This run uses the ASAP7 PDK with modified .lib files. The gates' delay, capacitance and power values were changed, so the results differ from those of the original ASAP7. The other PDK files (.lef, .gds, wire RC) are unchanged.

$ cat src/rtl/instr_fetch_seq.sv
// -----------------------------------------------------------------------------
// instr_fetch_seq
//
// Byte-serial instruction fetch sequencer for a multicycle MIPS core that sits
// on an 8-bit memory. On an accepted fetch request it reads the four bytes at
// PC..PC+3 over a valid-handshaked byte bus. Each returned byte is presented to
// the instruction register with a one-hot IRWrite strobe, so the word assembles
// big-endian (first byte -> bits 31:24). Completion, misalignment and memory
// timeout are reported back to the control FSM, together with PC+4.
//
// Ports
//   clk_i        : core clock, all state on the rising edge
//   rst_n_i      : asynchronous active-low reset
//   start_i      : fetch request, sampled only while idle
//   abort_i      : cancel a fetch in progress
//   pc_i         : fetch address, sampled with start_i
//   mem_rd_o     : byte read request
//   mem_addr_o   : byte read address
//   mem_valid_i  : mem_rdata_i valid, completes the current read
//   mem_rdata_i  : read byte
//   IRWrite_o    : one-hot byte strobe to the instruction register (bit3 first)
//   instr8bit_o  : byte for the instruction register, coincident with IRWrite_o
//   fetch_en_o   : 1 = instruction register holds, 0 = assembling
//   busy_o       : sequence in progress
//   done_o       : one-cycle pulse, word complete
//   err_o        : one-cycle pulse, misaligned PC or memory timeout
//   pc_next_o    : pc_i + 4 latched at the accepted start (wraps)
//
// Every output is driven straight from a flop.
// -----------------------------------------------------------------------------
module instr_fetch_seq #(
  parameter int ADDR_W  = 32,
  parameter int TIMEOUT = 16
) (
  input  logic              clk_i,
  input  logic              rst_n_i,
  input  logic              start_i,
  input  logic              abort_i,
  input  logic [ADDR_W-1:0] pc_i,
  output logic              mem_rd_o,
  output logic [ADDR_W-1:0] mem_addr_o,
  input  logic              mem_valid_i,
  input  logic [7:0]        mem_rdata_i,
  output logic [3:0]        IRWrite_o,
  output logic [7:0]        instr8bit_o,
  output logic              fetch_en_o,
  output logic              busy_o,
  output logic              done_o,
  output logic              err_o,
  output logic [ADDR_W-1:0] pc_next_o
);

  // Timer counts 0..TIMEOUT-1; hitting TIMEOUT-1 on another empty cycle aborts.
  localparam int TW = (TIMEOUT < 2) ? 1 : $clog2(TIMEOUT);

  typedef enum logic [1:0] {
    ST_IDLE = 2'd0,
    ST_READ = 2'd1,
    ST_LAST = 2'd2
  } state_e;

  state_e            state_q, state_d;
  logic [1:0]        cnt_q, cnt_d;
  logic [TW-1:0]     timer_q, timer_d;
  logic              mem_rd_q, mem_rd_d;
  logic [ADDR_W-1:0] mem_addr_q, mem_addr_d;
  logic [3:0]        irwrite_q, irwrite_d;
  logic [7:0]        instr8_q, instr8_d;
  logic              fetch_en_q, fetch_en_d;
  logic              busy_q, busy_d;
  logic              done_q, done_d;
  logic              err_q, err_d;
  logic [ADDR_W-1:0] pc_next_q, pc_next_d;

  // Next-state and next-output logic for the fetch sequence.
  always_comb begin
    state_d    = state_q;
    cnt_d      = cnt_q;
    timer_d    = timer_q;
    mem_rd_d   = 1'b0;
    mem_addr_d = mem_addr_q;
    irwrite_d  = 4'b0000;
    instr8_d   = instr8_q;
    fetch_en_d = 1'b1;
    done_d     = 1'b0;
    err_d      = 1'b0;
    pc_next_d  = pc_next_q;

    case (state_q)
      ST_IDLE: begin
        // abort_i is deliberately not looked at here.
        if (start_i) begin
          if (pc_i[1:0] == 2'b00) begin
            state_d    = ST_READ;
            cnt_d      = 2'd0;
            timer_d    = '0;
            mem_rd_d   = 1'b1;
            mem_addr_d = pc_i;
            fetch_en_d = 1'b0;
            pc_next_d  = pc_i + ADDR_W'(4);
          end else begin
            // Misaligned: flag and stay idle without touching memory.
            err_d = 1'b1;
          end
        end else begin
          state_d = ST_IDLE;
        end
      end

      ST_READ: begin
        if (abort_i) begin
          // Abort wins over a same-cycle byte or timeout; outputs fall to idle.
          state_d = ST_IDLE;
          timer_d = '0;
        end else if (mem_valid_i) begin
          irwrite_d  = 4'b1000 >> cnt_q;
          instr8_d   = mem_rdata_i;
          timer_d    = '0;
          fetch_en_d = 1'b0;
          if (cnt_q == 2'd3) begin
            state_d = ST_LAST;
            done_d  = 1'b1;
          end else begin
            // Next byte request issued back-to-back, no bubble.
            cnt_d      = cnt_q + 2'd1;
            mem_addr_d = mem_addr_q + ADDR_W'(1);
            mem_rd_d   = 1'b1;
          end
        end else if (timer_q == TW'(TIMEOUT - 1)) begin
          state_d = ST_IDLE;
          timer_d = '0;
          err_d   = 1'b1;
        end else begin
          timer_d    = timer_q + TW'(1);
          mem_rd_d   = 1'b1;
          fetch_en_d = 1'b0;
        end
      end

      ST_LAST: begin
        // The last byte strobe and done are already on the outputs.
        state_d = ST_IDLE;
      end

      default: begin
        state_d = ST_IDLE;
      end
    endcase

    busy_d = (state_d != ST_IDLE);
  end

  // State and registered-output flops.
  always_ff @(posedge clk_i or negedge rst_n_i) begin
    if (!rst_n_i) begin
      state_q    <= ST_IDLE;
      cnt_q      <= 2'd0;
      timer_q    <= '0;
      mem_rd_q   <= 1'b0;
      mem_addr_q <= '0;
      irwrite_q  <= 4'b0000;
      instr8_q   <= 8'h00;
      fetch_en_q <= 1'b1;
      busy_q     <= 1'b0;
      done_q     <= 1'b0;
      err_q      <= 1'b0;
      pc_next_q  <= '0;
    end else begin
      state_q    <= state_d;
      cnt_q      <= cnt_d;
      timer_q    <= timer_d;
      mem_rd_q   <= mem_rd_d;
      mem_addr_q <= mem_addr_d;
      irwrite_q  <= irwrite_d;
      instr8_q   <= instr8_d;
      fetch_en_q <= fetch_en_d;
      busy_q     <= busy_d;
      done_q     <= done_d;
      err_q      <= err_d;
      pc_next_q  <= pc_next_d;
    end
  end

  assign mem_rd_o    = mem_rd_q;
  assign mem_addr_o  = mem_addr_q;
  assign IRWrite_o   = irwrite_q;
  assign instr8bit_o = instr8_q;
  assign fetch_en_o  = fetch_en_q;
  assign busy_o      = busy_q;
  assign done_o      = done_q;
  assign err_o       = err_q;
  assign pc_next_o   = pc_next_q;

endmodule
$ cat config.mk
export PLATFORM = asap7
export DESIGN_NAME = instr_fetch_seq
export DESIGN_NICKNAME = d
export VERILOG_FILES = /design/src/rtl/instr_fetch_seq.sv
export SDC_FILE = /design/constraint.sdc
export NUM_CORES = 1
export LEC_CHECK = 0
export BC_NLDM_LIB_FILES = /design/modified/asap7sc7p5t_AO_RVT_FF_nldm_211120.lib /design/modified/asap7sc7p5t_INVBUF_RVT_FF_nldm_220122.lib /design/modified/asap7sc7p5t_OA_RVT_FF_nldm_211120.lib /design/modified/asap7sc7p5t_SIMPLE_RVT_FF_nldm_211120.lib /design/modified/asap7sc7p5t_SEQ_RVT_FF_nldm_220123.lib
export BUFFER_PORTS_ARGS = -buffer_cell BUFx2_ASAP7_75t_R
export CAP_MARGIN = 20
export CORE_MARGIN = 2.5
export CORE_UTILIZATION = 48
export CORNER = BC
export DETAILED_ROUTE_END_ITERATION = 7
export PLACE_DENSITY_LB_ADDON = 0.08
export REMOVE_ABC_BUFFERS = 1
export SYNTH_ARGS = -nofsm -noshare
export SYNTH_HDL_FRONTEND = slang
export SYNTH_SLANG_ARGS = --single-unit
$ cat constraint.sdc
# times in ps, capacitances in fF
create_clock -name clk_i -period 290 [get_ports clk_i]
set_input_delay 43.5 -clock clk_i [delete_from_list [all_inputs] [get_ports clk_i]]
set_output_delay 43.5 -clock clk_i [all_outputs]
set_load 1 [all_outputs]
$ cat asap7_excerpts/config.mk
# Some lines of asap7/config.mk
# A value set with ?= is a default, which the design's own settings replace.
export DONT_USE_CELLS          = *x1p*_ASAP7* *xp*_ASAP7*
export DONT_USE_CELLS          += SDF* ICG*
export IO_PLACER_H             ?= M4
export IO_PLACER_V             ?= M5
export MIN_ROUTING_LAYER       ?= M2
export MIN_CLK_ROUTING_LAYER   ?= M4
export MAX_ROUTING_LAYER       ?= M7
$ cat asap7_excerpts/tech.lef
# Some lines of asap7/lef/asap7_tech_1x_201209.lef
LAYER M1
  TYPE ROUTING ;
  DIRECTION VERTICAL ;
  PITCH 0.036 ;
  WIDTH 0.018 ;
END M1
LAYER M2
  TYPE ROUTING ;
  DIRECTION HORIZONTAL ;
  WIDTH 0.018 ;
  PITCH 0.045 0.036 ;
END M2
LAYER M3
  TYPE ROUTING ;
  DIRECTION VERTICAL ;
  PITCH 0.036 ;
  WIDTH 0.018 ;
END M3
LAYER M4
  TYPE ROUTING ;
  DIRECTION HORIZONTAL ;
  PITCH 0.048 ;
  WIDTH 0.024 ;
END M4
LAYER M5
  TYPE ROUTING ;
  DIRECTION VERTICAL ;
  PITCH 0.048 ;
  WIDTH 0.024 ;
END M5
LAYER M6
  TYPE ROUTING ;
  DIRECTION HORIZONTAL ;
  PITCH 0.064 ;
  WIDTH 0.032 ;
END M6
LAYER M7
  TYPE ROUTING ;
  DIRECTION VERTICAL ;
  PITCH 0.064 ;
  WIDTH 0.032 ;
  TYPE ROUTING ;
  DIRECTION VERTICAL ;
END M7
# Some lines of asap7/lef/asap7sc7p5t_28_R_1x_220121a.lef
SITE asap7sc7p5t
  CLASS CORE ;
  SIZE 0.054 BY 0.270 ;
END asap7sc7p5t
$ cat asap7_excerpts/setRC.tcl
# Some lines of asap7/setRC.tcl
# kohm/um and fF/um, for estimates until the routed wires are extracted.
set_layer_rc -layer M2 -resistance 4.62311E-02 -capacitance 1.84542E-01
set_layer_rc -layer M3 -resistance 3.63251E-02 -capacitance 1.53955E-01
set_layer_rc -layer M4 -resistance 2.03083E-02 -capacitance 1.89434E-01
set_layer_rc -layer M5 -resistance 1.93005E-02 -capacitance 1.71593E-01
set_layer_rc -layer M6 -resistance 1.18619E-02 -capacitance 1.76146E-01
set_layer_rc -layer M7 -resistance 1.25311E-02 -capacitance 1.47030E-01
set_wire_rc -signal -resistance 3.23151E-02 -capacitance 1.73323E-01
set_wire_rc -clock -resistance 5.13971E-02 -capacitance 1.44549E-01
$ cat asap7_excerpts/modified/cells.lib
/* modified .lib (not the original values) */
/* An excerpt, not the whole library; the values are the modified ones that the flow read. It holds,
   for a selection of cell families, the type with the most total area after synthesis of the first
   run. It also covers part of the worst setup path after layout of the first run. Delay tables are
   given for some arcs of that path, cut to the rows and columns near its slews and loads. The other
   tables are samples, cut to their first index points. Units and nominal conditions, the same in
   each file, are given once. Everything else is left out. */
/* /design/modified/asap7sc7p5t_AO_RVT_FF_nldm_211120.lib (modified) */
library (asap7sc7p5t_AO_RVT_FF_nldm_211120) {
  delay_model : table_lookup;
  capacitive_load_unit (1,ff);
  leakage_power_unit : "1pW";
  time_unit : "1ps";
  voltage_unit : "1V";
  nom_voltage : 0.77;
  lu_table_template (delay_template_7x7_x1) {
    variable_1 : input_net_transition;
    variable_2 : total_output_net_capacitance;
  }
  power_lut_template (power_template_7x7_x1) {
    variable_1 : input_transition_time;
    variable_2 : total_output_net_capacitance;
  }
  cell (AO21x1_ASAP7_75t_R) {
    area : 0.08748;
    leakage_power () {
      value : 85.2957;
    }
    pin (Y) {
      direction : output;
      function : "(A1 * A2) + (B)";
      timing () {
        related_pin : "A1";
        timing_sense : positive_unate;
        timing_type : combinational;
        cell_rise (delay_template_7x7_x1) {
          index_1 ("5, 10, 20");
          index_2 ("0.72, 1.44");
          values ( \
            "17.966, 21.2804", \
            "19.2453, 22.565", \
            "21.3633, 24.7438" \
          );
        }
      }
      internal_power () {
        related_pin : "B";
        when : "(!A1 * !A2)";
        rise_power (power_template_7x7_x1) {
          index_1 ("5, 10");
          index_2 ("0.72, 1.44");
          values ( \
            "0.0685097, 0.0717327", \
            "0.0652201, 0.0678722" \
          );
        }
      }
    }
    pin (A1) {
      direction : input;
      capacitance : 0.527007;
      rise_capacitance : 0.527007;
      fall_capacitance : 0.519857;
    }
    pin (A2) {
      direction : input;
      capacitance : 0.539047;
      rise_capacitance : 0.539047;
      fall_capacitance : 0.538901;
    }
    pin (B) {
      direction : input;
      capacitance : 0.539294;
      rise_capacitance : 0.532795;
      fall_capacitance : 0.539294;
    }
  }
}
/* /design/modified/asap7sc7p5t_INVBUF_RVT_FF_nldm_220122.lib (modified) */
library (asap7sc7p5t_INVBUF_RVT_FF_nldm_211120) {
  lu_table_template (delay_template_7x7_x1) {
    variable_1 : input_net_transition;
    variable_2 : total_output_net_capacitance;
  }
  cell (BUFx2_ASAP7_75t_R) {
    area : 0.0729;
    leakage_power () {
      value : 70.4527;
    }
    pin (Y) {
      direction : output;
      function : "A";
      timing () {
        related_pin : "A";
        timing_sense : positive_unate;
        timing_type : combinational;
        cell_rise (delay_template_7x7_x1) {
          index_1 ("5, 10, 20");
          index_2 ("1.44, 2.88, 5.76");
          values ( \
            "11.1647, 13.1768, 16.7448", \
            "12.5062, 14.5133, 18.0834", \
            "14.8837, 16.8782, 20.4393" \
          );
        }
      }
    }
    pin (A) {
      direction : input;
      capacitance : 0.703991;
      rise_capacitance : 0.703991;
      fall_capacitance : 0.703581;
    }
  }
  cell (INVx1_ASAP7_75t_R) {
    area : 0.04374;
    leakage_power () {
      value : 21.8529;
    }
    pin (Y) {
      direction : output;
      function : "!A";
      timing () {
        related_pin : "A";
        timing_sense : negative_unate;
        timing_type : combinational;
        cell_rise (delay_template_7x7_x1) {
          index_1 ("5, 10");
          index_2 ("0.72, 1.44");
          values ( \
            "8.59726, 11.8663", \
            "11.0438, 14.6499" \
          );
        }
      }
    }
    pin (A) {
      direction : input;
      capacitance : 0.594833;
      rise_capacitance : 0.5948;
      fall_capacitance : 0.594833;
    }
  }
}
/* /design/modified/asap7sc7p5t_OA_RVT_FF_nldm_211120.lib (modified) */
library (asap7sc7p5t_OA_RVT_FF_nldm_211120) {
  lu_table_template (delay_template_7x7_x1) {
    variable_1 : input_net_transition;
    variable_2 : total_output_net_capacitance;
  }
  power_lut_template (power_template_7x7_x1) {
    variable_1 : input_transition_time;
    variable_2 : total_output_net_capacitance;
  }
  cell (OA21x2_ASAP7_75t_R) {
    area : 0.10206;
    leakage_power () {
      value : 139.704;
    }
    pin (Y) {
      direction : output;
      function : "(A1 * B) + (A2 * B)";
      timing () {
        related_pin : "A1";
        timing_sense : positive_unate;
        timing_type : combinational;
        cell_rise (delay_template_7x7_x1) {
          index_1 ("5, 10");
          index_2 ("1.44, 2.88, 5.76");
          values ( \
            "13.8865, 16.1333, 19.9819", \
            "15.184, 17.4314, 21.277" \
          );
        }
      }
      internal_power () {
        related_pin : "B";
        when : "(!A1 * A2)";
        rise_power (power_template_7x7_x1) {
          index_1 ("5, 10");
          index_2 ("1.44, 2.88, 5.76");
          values ( \
            "0.187935, 0.196632, 0.206324", \
            "0.182828, 0.190948, 0.201155" \
          );
        }
      }
    }
    pin (A1) {
      direction : input;
      capacitance : 0.791497;
      rise_capacitance : 0.780954;
      fall_capacitance : 0.791497;
    }
    pin (A2) {
      direction : input;
      capacitance : 0.830067;
      rise_capacitance : 0.830067;
      fall_capacitance : 0.829979;
    }
    pin (B) {
      direction : input;
      capacitance : 0.814491;
      rise_capacitance : 0.814491;
      fall_capacitance : 0.805443;
    }
  }
}
/* /design/modified/asap7sc7p5t_SIMPLE_RVT_FF_nldm_211120.lib (modified) */
library (asap7sc7p5t_SIMPLE_RVT_FF_nldm_250407) {
  lu_table_template (delay_template_7x7) {
    variable_1 : input_net_transition;
    variable_2 : total_output_net_capacitance;
  }
  cell (AND3x1_ASAP7_75t_R) {
    area : 0.08748;
    cell_leakage_power : 59.9685;
    leakage_power () {
      value : 59.9685;
    }
    pin (Y) {
      direction : output;
      function : "(A * B * C)";
    }
    pin (A) {
      direction : input;
      capacitance : 0.797053;
      rise_capacitance : 0.795955;
      fall_capacitance : 0.797053;
    }
    pin (B) {
      direction : input;
      capacitance : 0.747185;
      rise_capacitance : 0.747185;
      fall_capacitance : 0.733557;
    }
    pin (C) {
      direction : input;
      capacitance : 0.787409;
      rise_capacitance : 0.787409;
      fall_capacitance : 0.772843;
    }
  }
  cell (AND5x1_ASAP7_75t_R) {
    area : 0.11664;
    pin (Y) {
      direction : output;
      function : "(A * B * C * D * E)";
      timing () {
        related_pin : "D";
        timing_sense : positive_unate;
        timing_type : combinational;
        cell_rise (delay_template_7x7) {
          index_1 ("40, 80, 160");
          index_2 ("5.76, 11.52");
          values ( \
            "48.5398, 64.9856", \
            "51.6959, 68.3142", \
            "56.2119, 72.9903" \
          );
        }
      }
    }
    pin (A) {
      direction : input;
      capacitance : 0.690253;
      rise_capacitance : 0.687975;
      fall_capacitance : 0.690253;
    }
    pin (B) {
      direction : input;
      capacitance : 0.635668;
      rise_capacitance : 0.635668;
      fall_capacitance : 0.623308;
    }
    pin (C) {
      direction : input;
      capacitance : 0.633944;
      rise_capacitance : 0.633944;
      fall_capacitance : 0.620482;
    }
    pin (D) {
      direction : input;
      capacitance : 0.633551;
      rise_capacitance : 0.633551;
      fall_capacitance : 0.619351;
    }
    pin (E) {
      direction : input;
      capacitance : 0.683694;
      rise_capacitance : 0.683694;
      fall_capacitance : 0.668434;
    }
  }
  cell (NAND2x1_ASAP7_75t_R) {
    area : 0.08748;
    cell_leakage_power : 45.2741;
    leakage_power () {
      value : 45.2741;
    }
    pin (Y) {
      direction : output;
      function : "(!A) + (!B)";
      timing () {
        related_pin : "A";
        timing_sense : negative_unate;
        timing_type : combinational;
        cell_rise (delay_template_7x7) {
          index_1 ("5, 10, 20");
          index_2 ("0.72, 1.44");
          values ( \
            "10.7018, 13.4649", \
            "12.9637, 15.7433", \
            "16.9661, 20.2734" \
          );
        }
      }
    }
    pin (A) {
      direction : input;
      capacitance : 1.34872;
      rise_capacitance : 1.34872;
      fall_capacitance : 1.30664;
    }
    pin (B) {
      direction : input;
      capacitance : 1.35069;
      rise_capacitance : 1.34868;
      fall_capacitance : 1.35069;
    }
  }
  cell (NOR2x1_ASAP7_75t_R) {
    area : 0.08748;
    cell_leakage_power : 31.6523;
    leakage_power () {
      value : 31.6523;
    }
    pin (Y) {
      direction : output;
      function : "(!A * !B)";
    }
    pin (A) {
      direction : input;
      capacitance : 1.3618;
      rise_capacitance : 1.31594;
      fall_capacitance : 1.3618;
    }
    pin (B) {
      direction : input;
      capacitance : 1.38024;
      rise_capacitance : 1.38024;
      fall_capacitance : 1.37779;
    }
  }
  cell (NOR3x1_ASAP7_75t_R) {
    area : 0.16038;
    pin (Y) {
      direction : output;
      function : "(!A * !B * !C)";
      timing () {
        related_pin : "B";
        timing_sense : negative_unate;
        timing_type : combinational;
        cell_rise (delay_template_7x7) {
          index_1 ("40, 80");
          index_2 ("5.76, 11.52");
          values ( \
            "37.6486, 57.0526", \
            "46.0298, 68.3191" \
          );
        }
      }
    }
    pin (A) {
      direction : input;
      capacitance : 1.79404;
      rise_capacitance : 1.79404;
      fall_capacitance : 1.78815;
    }
    pin (B) {
      direction : input;
      capacitance : 1.74561;
      rise_capacitance : 1.68403;
      fall_capacitance : 1.74561;
    }
    pin (C) {
      direction : input;
      capacitance : 1.6965;
      rise_capacitance : 1.62821;
      fall_capacitance : 1.6965;
    }
  }
  cell (OR3x1_ASAP7_75t_R) {
    area : 0.08748;
    cell_leakage_power : 68.4383;
    leakage_power () {
      value : 68.4383;
    }
    pin (Y) {
      direction : output;
      function : "(A) + (B) + (C)";
      timing () {
        related_pin : "A";
        timing_sense : positive_unate;
        timing_type : combinational;
        cell_fall (delay_template_7x7) {
          index_1 ("10, 20, 40");
          index_2 ("2.88, 5.76, 11.52");
          values ( \
            "27.0868, 34.7727, 48.9942", \
            "30.0472, 37.7363, 51.9606", \
            "34.8837, 42.7286, 57.0321" \
          );
        }
      }
      timing () {
        related_pin : "C";
        timing_sense : positive_unate;
        timing_type : combinational;
        cell_rise (delay_template_7x7) {
          index_1 ("5, 10, 20");
          index_2 ("0.72, 1.44, 2.88");
          values ( \
            "11.3343, 13.5379, 17.6321", \
            "12.9078, 15.0994, 19.1972", \
            "15.3289, 17.5514, 21.6717" \
          );
        }
      }
    }
    pin (A) {
      direction : input;
      capacitance : 0.562178;
      rise_capacitance : 0.562178;
      fall_capacitance : 0.561122;
    }
    pin (B) {
      direction : input;
      capacitance : 0.527341;
      rise_capacitance : 0.517256;
      fall_capacitance : 0.527341;
    }
    pin (C) {
      direction : input;
      capacitance : 0.55579;
      rise_capacitance : 0.54452;
      fall_capacitance : 0.55579;
    }
  }
  cell (OR5x1_ASAP7_75t_R) {
    area : 0.11664;
    pin (Y) {
      direction : output;
      function : "(A) + (B) + (C) + (D) + (E)";
      timing () {
        related_pin : "D";
        timing_sense : positive_unate;
        timing_type : combinational;
        cell_fall (delay_template_7x7) {
          index_1 ("40, 80");
          index_2 ("1.44, 2.88, 5.76");
          values ( \
            "41.1814, 46.5575, 55.411", \
            "45.2536, 50.8293, 59.9142" \
          );
        }
      }
    }
    pin (A) {
      direction : input;
      capacitance : 0.487912;
      rise_capacitance : 0.487912;
      fall_capacitance : 0.486275;
    }
    pin (B) {
      direction : input;
      capacitance : 0.449331;
      rise_capacitance : 0.439532;
      fall_capacitance : 0.449331;
    }
    pin (C) {
      direction : input;
      capacitance : 0.447608;
      rise_capacitance : 0.437333;
      fall_capacitance : 0.447608;
    }
    pin (D) {
      direction : input;
      capacitance : 0.447957;
      rise_capacitance : 0.436884;
      fall_capacitance : 0.447957;
    }
    pin (E) {
      direction : input;
      capacitance : 0.483018;
      rise_capacitance : 0.47124;
      fall_capacitance : 0.483018;
    }
  }
  cell (TIEHIx1_ASAP7_75t_R) {
    area : 0.04374;
    cell_leakage_power : 0.570798;
    leakage_power () {
      value : 0.570798;
    }
    pin (H) {
      direction : output;
      function : "1";
    }
  }
  cell (XOR2x2_ASAP7_75t_R) {
    area : 0.16038;
    cell_leakage_power : 197.15;
    leakage_power () {
      value : 197.15;
    }
    pin (Y) {
      direction : output;
      function : "(A * !B) + (!A * B)";
      timing () {
        related_pin : "A";
        timing_sense : non_unate;
        timing_type : combinational;
        cell_rise (delay_template_7x7) {
          index_1 ("5, 10, 20");
          index_2 ("1.44, 2.88");
          values ( \
            "24.175, 26.8806", \
            "25.7107, 28.4206", \
            "28.3813, 31.0935" \
          );
        }
      }
    }
    pin (A) {
      direction : input;
      capacitance : 0.995826;
      rise_capacitance : 0.918719;
      fall_capacitance : 0.995826;
    }
    pin (B) {
      direction : input;
      capacitance : 1.08174;
      rise_capacitance : 1.08174;
      fall_capacitance : 1.0752;
    }
  }
}
/* /design/modified/asap7sc7p5t_SEQ_RVT_FF_nldm_220123.lib (modified) */
library (asap7sc7p5t_SEQ_RVT_FF_nldm_220123) {
  lu_table_template (delay_template_7x7) {
    variable_1 : input_net_transition;
    variable_2 : total_output_net_capacitance;
  }
  power_lut_template (passive_power_template_7x1) {
    variable_1 : input_transition_time;
  }
  cell (DFFASRHQNx1_ASAP7_75t_R) {
    area : 0.37908;
    leakage_power () {
      value : 196.391;
    }
    pin (QN) {
      direction : output;
      function : "IQN";
      timing () {
        related_pin : "CLK";
        timing_sense : non_unate;
        timing_type : rising_edge;
        cell_fall (delay_template_7x7) {
          index_1 ("5, 10, 20");
          index_2 ("2.88, 5.76, 11.52");
          values ( \
            "73.8754, 89.096, 113.643", \
            "76.3053, 91.5213, 116.067", \
            "80.7366, 95.9534, 120.495" \
          );
        }
      }
    }
    pin (CLK) {
      direction : input;
      capacitance : 0.593719;
      rise_capacitance : 0.593719;
      fall_capacitance : 0.59349;
      internal_power () {
        when : "(!D * !RESETN * !SETN * !QN)";
        rise_power (passive_power_template_7x1) {
          index_1 ("5, 10, 20");
          values ( \
            "0.24753, 0.243948, 0.240479" \
          );
        }
      }
    }
    pin (D) {
      direction : input;
      capacitance : 0.735646;
      rise_capacitance : 0.735646;
      fall_capacitance : 0.732203;
    }
    pin (RESETN) {
      direction : input;
      capacitance : 0.947433;
      rise_capacitance : 0.947433;
      fall_capacitance : 0.944358;
    }
    pin (SETN) {
      direction : input;
      capacitance : 1.37406;
      rise_capacitance : 1.37129;
      fall_capacitance : 1.37406;
    }
    ff (IQN,IQNN) {
      clear : "!SETN";
      clocked_on : "CLK";
      next_state : "!D";
      preset : "!RESETN";
    }
  }
}
# results with the modified .lib
Yosys cells after proc, flatten, opt, wreduce, memory -nomap -nowiden --
Cells that the tools add are included.
Operators by class: equality and inequality tests 8, reductions and logical operators 8, bitwise gates (word level) 1, multiply operators 0, add/sub/neg operators 4, muxes and demuxes 48, div/mod/pow operators 0, shift operators 1, order comparisons 0
Operator list (count):
- $mux 32 | 5
- $pmux 32 s2 | 1
- $add 32x1->32 const B | 1
- $add 32x3->32 const B | 1
- $mux 4 | 8
- $mux 2 | 11
- $mux 1 | 17
- $ne 2x2->1 const B | 5
- $reduce_and 3->1 | 3
- $pmux 2 s2 | 2
- $pmux 4 s2 | 1
- $pmux 1 s2 | 3
- $reduce_and 6->1 | 1
- $add 4x1->4 const B | 1
- $eq 4x4->1 const B | 1
- $logic_not 2->1 | 2
- $reduce_bool 2->1 | 2
- $shr 4x2->4 const A | 1
- $add 2x1->2 const B | 1
- $eq 2x1->1 const B | 1
- $eq 2x2->1 const B | 1
- $not 1->1 | 1
Word-level totals: latch bits 0, output and inout port bits 81, input bits 45, logic and storage cells 82, bits in writable memories 0, memories kept 0, ROM bits 0, register bits after elaboration 89

Logic depth before layout (Yosys ltp) --
Gate-level depths: netlist of the first run.
word-level depth 6, depth in mapped cells 8, depth with buffers taken out 5

Least setup slack after synthesis of the first run --
Ideal clock, no wire load.
path kind register to register, start register mem_addr_q[3] (netlist: mem_addr_o[3]), end register mem_addr_q[22] (netlist: mem_addr_o[22]), arrival 248.6 ps, required time 262.0 ps, buffers on the path 1, stages on the path, launching flop included 7, period minus slack after synthesis 276.6 ps, library setup time 28.0 ps, path slack 13.4 ps, path through DFFASRHQNx1 -> OR5x1 -> OR4x1 -> BUFx3 -> OR4x1 -> AO21x1 -> AOI22x1
Between the ends: word-level cells in the longest chain between the ends 5
RTL lines:
- from (decl) | line 66 | logic [ADDR_W-1:0] mem_addr_q, mem_addr_d;
- from (signal assigned) | line 173 | mem_addr_q <= mem_addr_d;
- $add 32x1->32 | line 126 | mem_addr_d = mem_addr_q + ADDR_W'(1);
- $mux 32 | line 120 | if (cnt_q == 2'd3) begin
- $mux 32 | line 115 | end else if (mem_valid_i) begin
- $mux 32 | line 111 | if (abort_i) begin
- $pmux 32 s2 | line 89 | case (state_q)
Every way passes these cells. The select of a mux whose other input is x is not followed. A chain may end at the register's enable or synchronous reset.

Final worst setup path of the first run --
start register mem_addr_q[4] (netlist: mem_addr_o[4]), end register mem_addr_q[25] (netlist: mem_addr_o[25])
The elaborated chain is that of the path after synthesis.

Use of the excerpt's cells after synthesis of the first run --
Instances and area:
- DFFASRHQNx1 | count 86, area of all instances 32.601 um^2
- AO21x1 | count 63, area of all instances 5.511 um^2
- OA21x2 | count 42, area of all instances 4.287 um^2
- INVx1 | count 92, area of all instances 4.024 um^2
- AND3x1 | count 34, area of all instances 2.974 um^2
- XOR2x2 | count 18, area of all instances 2.887 um^2
- OR3x1 | count 31, area of all instances 2.712 um^2
- BUFx2 | count 28, area of all instances 2.041 um^2
- AND5x1 | count 10, area of all instances 1.166 um^2
- OR5x1 | count 8, area of all instances 0.933 um^2
- NAND2x1 | count 10, area of all instances 0.875 um^2
- NOR2x1 | count 8, area of all instances 0.700 um^2
- NOR3x1 | count 1, area of all instances 0.160 um^2
- TIEHIx1 | count 1, area of all instances 0.044 um^2
- other types (24) | count 134, area of all instances 16.067 um^2
- all cells | count 566, area of all instances 76.982 um^2

Cell delays on the worst setup path of the routed design of the first run --
Extracted parasitics: loads include the wires, and delays are computed at the effective capacitance, not at the whole load.
Launch: path kind register to register, launch clock arrival 44.1 ps
Arcs:
- DFFASRHQNx1 | arc CLK -> QN, transitions rise -> fall, wire delay to the input 0.0 ps, slew at the input 19.8 ps, output load 2.92 fF, cell delay 80.7 ps
- OR5x1 | arc D -> Y, transitions fall -> fall, wire delay to the input 0.3 ps, slew at the input 43.1 ps, output load 3.92 fF, cell delay 49.9 ps
- OR3x1 | arc A -> Y, transitions fall -> fall, wire delay to the input 0.6 ps, slew at the input 30.4 ps, output load 6.87 fF, cell delay 42.6 ps
- NOR3x1 | arc B -> Y, transitions fall -> rise, wire delay to the input 1.0 ps, slew at the input 42.0 ps, output load 5.83 fF, cell delay 38.2 ps
- AND5x1 | arc D -> Y, transitions rise -> rise, wire delay to the input 0.4 ps, slew at the input 55.6 ps, output load 0.68 fF, cell delay 35.2 ps
- OR3x1 | arc C -> Y, transitions rise -> rise, wire delay to the input 0.1 ps, slew at the input 13.0 ps, output load 0.96 fF, cell delay 14.3 ps
At the end point: arrival 307.4 ps, required time 315.0 ps, path slack 7.6 ps

# results with the modified .lib
==> metrics.txt, run 1 <==
mean post-synth cell area=0.136 um^2; final hold slack=2.24 ps; GR Overflow Total=0; initial core utilization=49.3%; Max clock buf depth=2; post-synthesis xor/xnor area fraction=3.96%; Adder-Cell Fraction of Synth Area=0%; fin nets=841; Yosys cell types=38; R2R depth=5; Post-Synthesis Cell Area=77.0 um^2; vias in the first global route=5659; fraction of layout cells with a size suffix above 1=35.0%; Syn Inst Count=566; Layout Area Growth over Synthesis=24.2%; fin crit period=282 ps; Clock Tree Root=BUFx4; Worst R2R Start=mem_addr_o[4]; cell family with most CP delay=simple AND/OR/NAND/NOR gates; Critical Path Source Type=register; IO Pins=126; crit-path max cell delay=81 ps; Clock Skews=3.19 ps; Critical Path Stages=5; CP Launch Point=mem_addr_o[4]; CP Data Required Time=315 ps; first-pass GRT wire length=3.12 mm; All-Layer GR Usage=7.93%; Core ar.=156 um^2; IO Port Bufs=125; area fraction in compound gates after synthesis=25.2%; async set or reset register ratio after synthesis=100%; Hold Vio Cnt, Final=0; clock sinks=86; TritonCTS clock tree=built; dpl hpwl=1.63 mm; routed vias=6429; CP arrival=307 ps; die area=312 um^2; GPL Wtd Cong=0.586; kind of critical path=reg -> reg; clock insertion delay at the later pin of the skew report=44 ps; DRC Markers=0; crit-path most repeated cell=OR3x1; peak fanout along the critical path=7; largest family of logic cells by synthesized area=compound AO/OA/AOI/OAI gates; Tcrit/Tclk final=97.4%; final core occ=61.2%; Die W=17.7 um; Worst-Margin Slew=110 ps; largest net degree at the start of global routing=36; Simple-Gate Fraction of Synth Area=19.9%; max-slew violations=0; DRT Wirelength=2.08 mm; Post-CTS Setup Bufs=0; final setup violation count=0; Via-to-Cell Ratio=7.20; RSZ-0062 raised after global routing=false; Buf/Inv on CP=0; #FFs+latches synth=86; status=finished clean; Die H=17.7 um; Peak VDD IR=3.28 mV; Reg clk slew, reported paths=20 ps; wire per inst=2.33 um; PD cells=13000 mW/mm^2; final setup TNS=0 ps; # diodes=0; Hold Path Class=in -> async; Worst slew margin=65.7%; Final ANT Viol Nets=0; First-pass DRT Iterations=4; number of H-tree levels=3; sequential fraction of the synthesis area=42.3%; YS warnings=1; CP Capture Type=register; FP Rows=46; Pleak=45.8 nW; f_max=3540 MHz; CTS buffer count=9; worst-path cell chain=OR5x1 -> OR3x1 -> NOR3x1 -> AND5x1 -> OR3x1; 1st-iter DRT viols=132; slowest CP cell=DFFASRHQNx1; Post-synth top flop=DFFASRHQNx1; max cap viols=0
==> logic make-up after synthesis <==
group	after synthesis
xor gates and xnor gates	19
buffers and inverters	126
and+or+nand+nor	156
AOI/OAI and AO/OA	178
other	1
DFF	86
==> cells in the final DEF (no fill, tap or decap), types with 16 or more instances in the layout <==
master	instances
BUFx2	126
INVx1	93
DFFASRHQNx1	86
TIEHIx1	86
AO21x1	63
XOR2x2	18
AND3x1	34
OR4x1	16
BUFx3	36
OAI21x1	25
OR3x1	31
OA21x2	42
==> state kept, by name, summed over array words and instances (netlist names) <==
register / flops
err_o: 1
instr8bit_o: 8
busy_o: 1
cnt_q: 2
mem_addr_o: 32
pc_next_o: 32
IRWrite_o: 4
fetch_en_o: 1
mem_rd_o: 1
timer_q: 4
==> final cells by class <==
cell class	instances	area, um^2
clock inverters	7	0.802
well taps	92	2.68
flip-flops and latches	86	32.6
inverters	93	4.10
multi-input cells	353	37.7
clock buffers	9	0.919
fillers	935	60.6
repair buffers	167	13.1
tie cells	86	3.76
==> final timing paths <==
kind / end / slack (ps)
worst max-delay path: mem_addr_o[25] / 8
worst min-delay path: pc_next_o[1] / 2
worst max register to register: mem_addr_o[25] / 8
worst min register to register: pc_next_o[4] / 63
max in group asynchronous: mem_addr_o[22] / 205
min in group clk_i: timer_q[0] / 8
==> layer usage <==
layer	vias up	global-route usage [%]	wire (um)
M7	-	0	0
M6	0	0	0
M5	0	2.36	90
M4	68	3.78	283
M3	445	14.8	942
M2	3560	17.9	763
M1	2356	-	-
==> stage by stage <==
stage          area [um^2]  power (mW)  setup WS, ps  std cells
2_1_floorplan         78.2       0.798          -115        618
3_3_place_gp          93.8        1.01          16.9        876
3_5_place_dp          93.8        1.01          14.8        876
4_1_cts               95.6        1.25          10.0        893
5_1_grt               95.6        1.30          1.07        893
6_report              95.6        1.24          7.65        893
==> report_power, final <==
group	internal [mW]	total [mW]	leakage [nW]	switching, mW
Clock	0.0575	0.243	0.840	0.186
Sequential	0.398	0.468	10.4	0.0707
Combinational	0.206	0.532	34.5	0.326
==> repair_timing <==
item	in CTS	in global routing
resized for setup	0	0
hold buffers	1	0
hold endpoints to repair	26	0
==> cells in the mapped netlist (11+ instances only) <==
master	number	area share, %
AND3x1	34	3.9
AND4x1	11	1.5
AO21x1	63	7.2
AOI22x1	14	2.7
BUFx2	28	2.7
DFFASRHQNx1	86	42
INVx1	92	5.2
OA21x2	42	5.6
OAI21x1	25	3.8
OR3x1	31	3.5
OR4x1	16	2.1
XOR2x2	18	3.8
Note: power is estimated with default switching activity, not from simulation.
==> run 2: changes to the inputs <==
--- a/config.mk
+++ b/config.mk
@@ -12,6 +12,7 @@
 export CORE_UTILIZATION = 48
 export CORNER = BC
 export DETAILED_ROUTE_END_ITERATION = 7
+export HOLD_SLACK_MARGIN = 3.0
 export PLACE_DENSITY_LB_ADDON = 0.08
 export REMOVE_ABC_BUFFERS = 1
 export SYNTH_ARGS = -nofsm -noshare
# results with the modified .lib
==> run 2 against run 1 <==
Compared with the run above: design area is essentially flat; sequential power is essentially flat; routed wire length is essentially flat; cell count grew 0.11%; combinational power is essentially flat; non-clock buffer count grew 1; fmax shrank 0.19%; global-route usage is the same; critical path type unchanged.
==> metrics.txt, run 2 (same netlist as run 1, synthesis figures left out) <==
DRT Wirelength=2.08 mm; Reg clk slew, reported paths=20 ps; Worst slew margin=65.9%; area of the multi-input gates=37.7 um^2; Clock Tree Root=BUFx4; f_max=3530 MHz; FP Rows=46; crit-path max cell delay=81 ps; IO Port Bufs=125; Internal=0.661 mW; GPL Wtd Cong=0.586; clock insertion delay at the later pin of the skew report=44 ps; Max clock buf depth=2; vias in the first global route=5659; Die H=17.7 um; sequential power share=37.6%; final setup TNS=0 ps; Peak VDD IR=3.30 mV; post-cts repair resize count=0; Clk pwr share=19.6%; peak fanout along the critical path=7; max-slew violations=0; worst-path cell chain=OR5x1 -> OR3x1 -> NOR3x1 -> AND5x1 -> OR3x1; CP Capture Type=register; IO Pins=126; R2R depth=5; share of total power in combinational logic=42.8%; Final ANT Viol Nets=0; First-pass DRT Iterations=4; Critical Path Source Type=register; Worst Hold End=timer_q[0]; CP Launch Point=mem_addr_o[4]; Clock Skews=3.16 ps; RSZ-0062 raised after global routing=false; Core ar.=156 um^2; Hold Path Class=in -> reg; Pleak=45.8 nW; first-pass GRT wire length=3.12 mm; clock sinks=86; Worst-Margin Slew=109 ps; routed vias=6414; Layout Area Growth over Synthesis=24.3%; fraction of layout cells with a size suffix above 1=35.0%; commonest non-fill, non-tap cell in the layout=BUFx2; most frequent cells in the layout=BUFx2, INVx1, DFFASRHQNx1, TIEHIx1, AO21x1; GR Overflow Total=0; Via-to-Cell Ratio=7.17; kind of critical path=reg -> reg; TritonCTS clock tree=built; cell family with most CP delay=simple AND/OR/NAND/NOR gates; switching pwr=0.582 mW; dpl hpwl=1.63 mm; Hold Vio Cnt, Final=0; Filler Cell Count=937; Tot Pwr=1.24 mW; worst hold path cell count=3; status=finished clean; fin crit period=283 ps; Critical Path Stages=5; register area=32.6 um^2; initial core utilization=49.3%; CP arrival=308 ps; Tcrit/Tclk final=97.6%; worst r2r dst=mem_addr_o[27]; Buf/Inv on CP=0; number of H-tree levels=3; fin nets=842; largest net degree at the start of global routing=36; die area=312 um^2; # diodes=0; CP Data Required Time=315 ps; CTS buffer count=9; All-Layer GR Usage=7.93%; Sw Ratio=46.8%; wire per inst=2.32 um; Hold Path Origin=abort_i; final setup violation count=0; PD cells=13000 mW/mm^2; 1st-iter DRT viols=116; Worst R2R Start=mem_addr_o[4]; max cap viols=0; slowest CP cell=DFFASRHQNx1; Reg2Reg Setup Slack=7 ps; Die W=17.7 um; crit-path most repeated cell=OR3x1; DRC Markers=0
## run 2: cell count changes in the layout (fill, tap and decap cells not counted), sizes merged
cell	change
BUF	+1
## run 2: worst max-delay path by stage
stage / end / slack (ps)
finish: mem_addr_o[27] / 7
global route: mem_addr_o[25] / 1
CTS: mem_addr_o[25] / 10
detailed placement: mem_addr_o[31] / 15
global placement: mem_addr_o[25] / 17
floorplan: cnt_q[0] / -115
## run 2: layout make-up
type / instances / area share [%]
clock inverter: 7 / 0.838
clock buffer: 9 / 0.960
multi-input combinational: 353 / 39.4
inverter: 93 / 4.28
timing repair buffer: 168 / 13.7
tap: 92 / 2.80
tie: 86 / 3.93
sequential: 86 / 34.1
## run 2: power by group through the flow
| stage | combinational [mW] | sequential [mW] | clock (mW) |
|---|---|---|---|
| after floorplan | 0.312 | 0.487 | 0 |
| after global placement | 0.534 | 0.474 | 0 |
| after detailed placement | 0.538 | 0.475 | 0 |
| after CTS | 0.540 | 0.467 | 0.247 |
| after global routing | 0.567 | 0.474 | 0.259 |
| final | 0.532 | 0.468 | 0.243 |
## run 2: what timing repair did
| action | CTS | global route |
|---|---|---|
| setup buffers | 0 | 0 |
| endpoints found under the hold margin | 26 | 1 |
| hold buffers | 1 | 1 |
## run 2: per-layer routing
metal | vias to the layer above | wire length, um | track usage, %
M7 | - | 0 | 0
M6 | 0 | 0 | 0
M5 | 0 | 88 | 2.36
M4 | 68 | 280 | 3.78
M3 | 438 | 942 | 14.8
M2 | 3550 | 766 | 17.9
M1 | 2358 | - | -
## run 2: per-stage QoR
stage | worst slack, ps | instance area (um^2) | utilization (%) | std cells | hold slack (ps)
3_3_place_gp | 16.9 | 93.8 | 60.0 | 876 | 47.4
4_1_cts | 10.0 | 95.6 | 61.2 | 893 | 4.61
6_report | 7.10 | 95.7 | 61.2 | 894 | 8.12
5_1_grt | 1.07 | 95.7 | 61.2 | 894 | 6.70
2_1_floorplan | -115 | 78.2 | - | 618 | 2.75
3_5_place_dp | 14.8 | 93.8 | 60.0 | 876 | 46.9
## run 2: worst reg2reg max path, delay by kind of cell (launching register included)
family / cells / stage delay, ps
and+or+nand+nor: 5 / 183
DFF: 1 / 81
==> run 3: changes to the inputs <==
--- a/config.mk
+++ b/config.mk
@@ -9,7 +9,7 @@
 export BUFFER_PORTS_ARGS = -buffer_cell BUFx2_ASAP7_75t_R
 export CAP_MARGIN = 20
 export CORE_MARGIN = 2.5
-export CORE_UTILIZATION = 48
+export CORE_UTILIZATION = 45
 export CORNER = BC
 export DETAILED_ROUTE_END_ITERATION = 7
 export HOLD_SLACK_MARGIN = 3.0
# results with the modified .lib
==> run 3 against run 2 <==
Compared with the run above: first-iteration DRC count rose by 17%; clock power barely moved; sequential cell count did not move; cell count rose by 0.22%; setup slack improved by 4.4 ps; design area barely moved; register-to-register slack improved by 4 ps; largest cell class unchanged; highest routed layer unchanged.
==> metrics.txt, run 3 (same netlist as run 1, synthesis figures left out) <==
status=finished clean; clock insertion delay at the later pin of the skew report=46 ps; commonest non-fill, non-tap cell in the layout=BUFx2; Clock Tree Root=BUFx4; IO Pins=126; CP Capture Type=register; Die W=18.1 um; Max clock buf depth=2; number of H-tree levels=3; Peak VDD IR=3.14 mV; dpl hpwl=1.65 mm; # diodes=0; GPL Wtd Cong=0.551; final setup TNS=0 ps; initial core utilization=46.6%; IO Port Bufs=125; First-pass DRT Iterations=4; Hold Path Class=in -> reg; f_max=3590 MHz; most frequent cells in the layout=BUFx2, INVx1, DFFASRHQNx1, TIEHIx1, AO21x1; Layout Area Growth over Synthesis=24.2%; vias in the first global route=5830; TritonCTS clock tree=built; first-pass GRT wire length=3.27 mm; Worst slew margin=71.3%; CTS buffer count=9; max-slew violations=0; Worst-Margin Slew=91.7 ps; Critical Path Source Type=register; Final ANT Viol Nets=0; routed vias=6428; pre-CTS setup slack=18.0 ps; fraction of layout cells with a size suffix above 1=35.0%; fin nets=842; clock sinks=86; Via-to-Cell Ratio=7.17; Tcrit/Tclk final=96.0%; DP Area=93.8 um^2; wire per inst=2.40 um; Post-CTS Setup Bufs=0; PD cells=13000 mW/mm^2; Reg clk slew, reported paths=20 ps; max cap viols=0; die area=327 um^2; peak fanout along the critical path=7; largest net degree at the start of global routing=45; kind of critical path=reg -> reg; Clock Skews=4.48 ps; Final Cell Area=95.6 um^2; CP Data Required Time=313 ps; All-Layer GR Usage=7.92%; FP Rows=47; CP arrival=301 ps; final setup margin=11.5 ps; fin crit period=278 ps; Die H=18.1 um; Core ar.=165 um^2; Filler Cell Count=953; DRT Wirelength=2.15 mm; DRC Markers=0; Hold Vio Cnt, Final=0; Pleak=45.9 nW; final setup violation count=0; GR Overflow Total=0; RSZ-0062 raised after global routing=false; 1st-iter DRT viols=136
==> run 3: repair_timing <==
action                    4_1_cts  5_1_grt
hold buffers                    4        0
hold endpoints to repair       15        0
gates resized for setup         0        0
==> run 3: layer usage <==
metal / routed length, um / global-route usage [%] / vias to the layer above
M2: 766 / 17.4 / 3544
M7: 0 / 0 / -
M5: 106 / 2.79 / 0
M4: 274 / 3.57 / 80
M1: - / - / 2358
M6: 0 / 0 / 0
M3: 1010 / 15.0 / 446
==> run 3: power by group <==
| group | switching, mW | internal (mW) | leakage (nW) |
|---|---|---|---|
| combinational | 0.333 | 0.207 | 34.6 |
| clock | 0.183 | 0.0574 | 0.839 |
| sequential | 0.0672 | 0.398 | 10.4 |
==> run 3: area by class of cell <==
cell class	instances	area, um^2	area share (%)
clock inverters	7	0.583	0.610
well taps	94	2.74	2.87
flip-flops and latches	86	32.6	34.1
inverters	93	4.10	4.28
tie cells	86	3.76	3.93
repair buffers	168	13.2	13.8
multi-input cells	353	37.8	39.5
clock buffers	9	0.919	0.961
==> run 3: path summary, 6_finish.rpt <==
kind                       cells after the start  slack (ps)          start             end
max in group asynchronous                      5         224        rst_n_i    IRWrite_o[1]
max                                            5          12  mem_addr_o[4]  mem_addr_o[24]
max reg2reg                                    5          12  mem_addr_o[4]  mem_addr_o[24]
min                                            3           6        abort_i      timer_q[0]
min reg2reg                                    1          64   pc_next_o[4]    pc_next_o[4]
min in group asynchronous                      4           9        rst_n_i      fetch_en_o
==> run 3: per-stage QoR <==
| step | hold slack, ps | instances | power, mW | util (%) |
|---|---|---|---|---|
| after floorplan | 2.75 | 618 | 0.798 | - |
| after global placement | 38.4 | 876 | 1.01 | 56.8 |
| after detailed placement | 38.2 | 876 | 1.02 | 56.8 |
| after CTS | 5.45 | 896 | 1.26 | 57.9 |
| after global routing | 5.16 | 896 | 1.31 | 57.9 |
| final | 6.22 | 896 | 1.25 | 57.9 |
==> run 3: critical path: stages, from the launching register on <==
cell         delay, ps
DFFASRHQNx1         80
OR5x1               50
OR3x1               35
OR3x1               41
AO21x1              34
AOI22x1             17
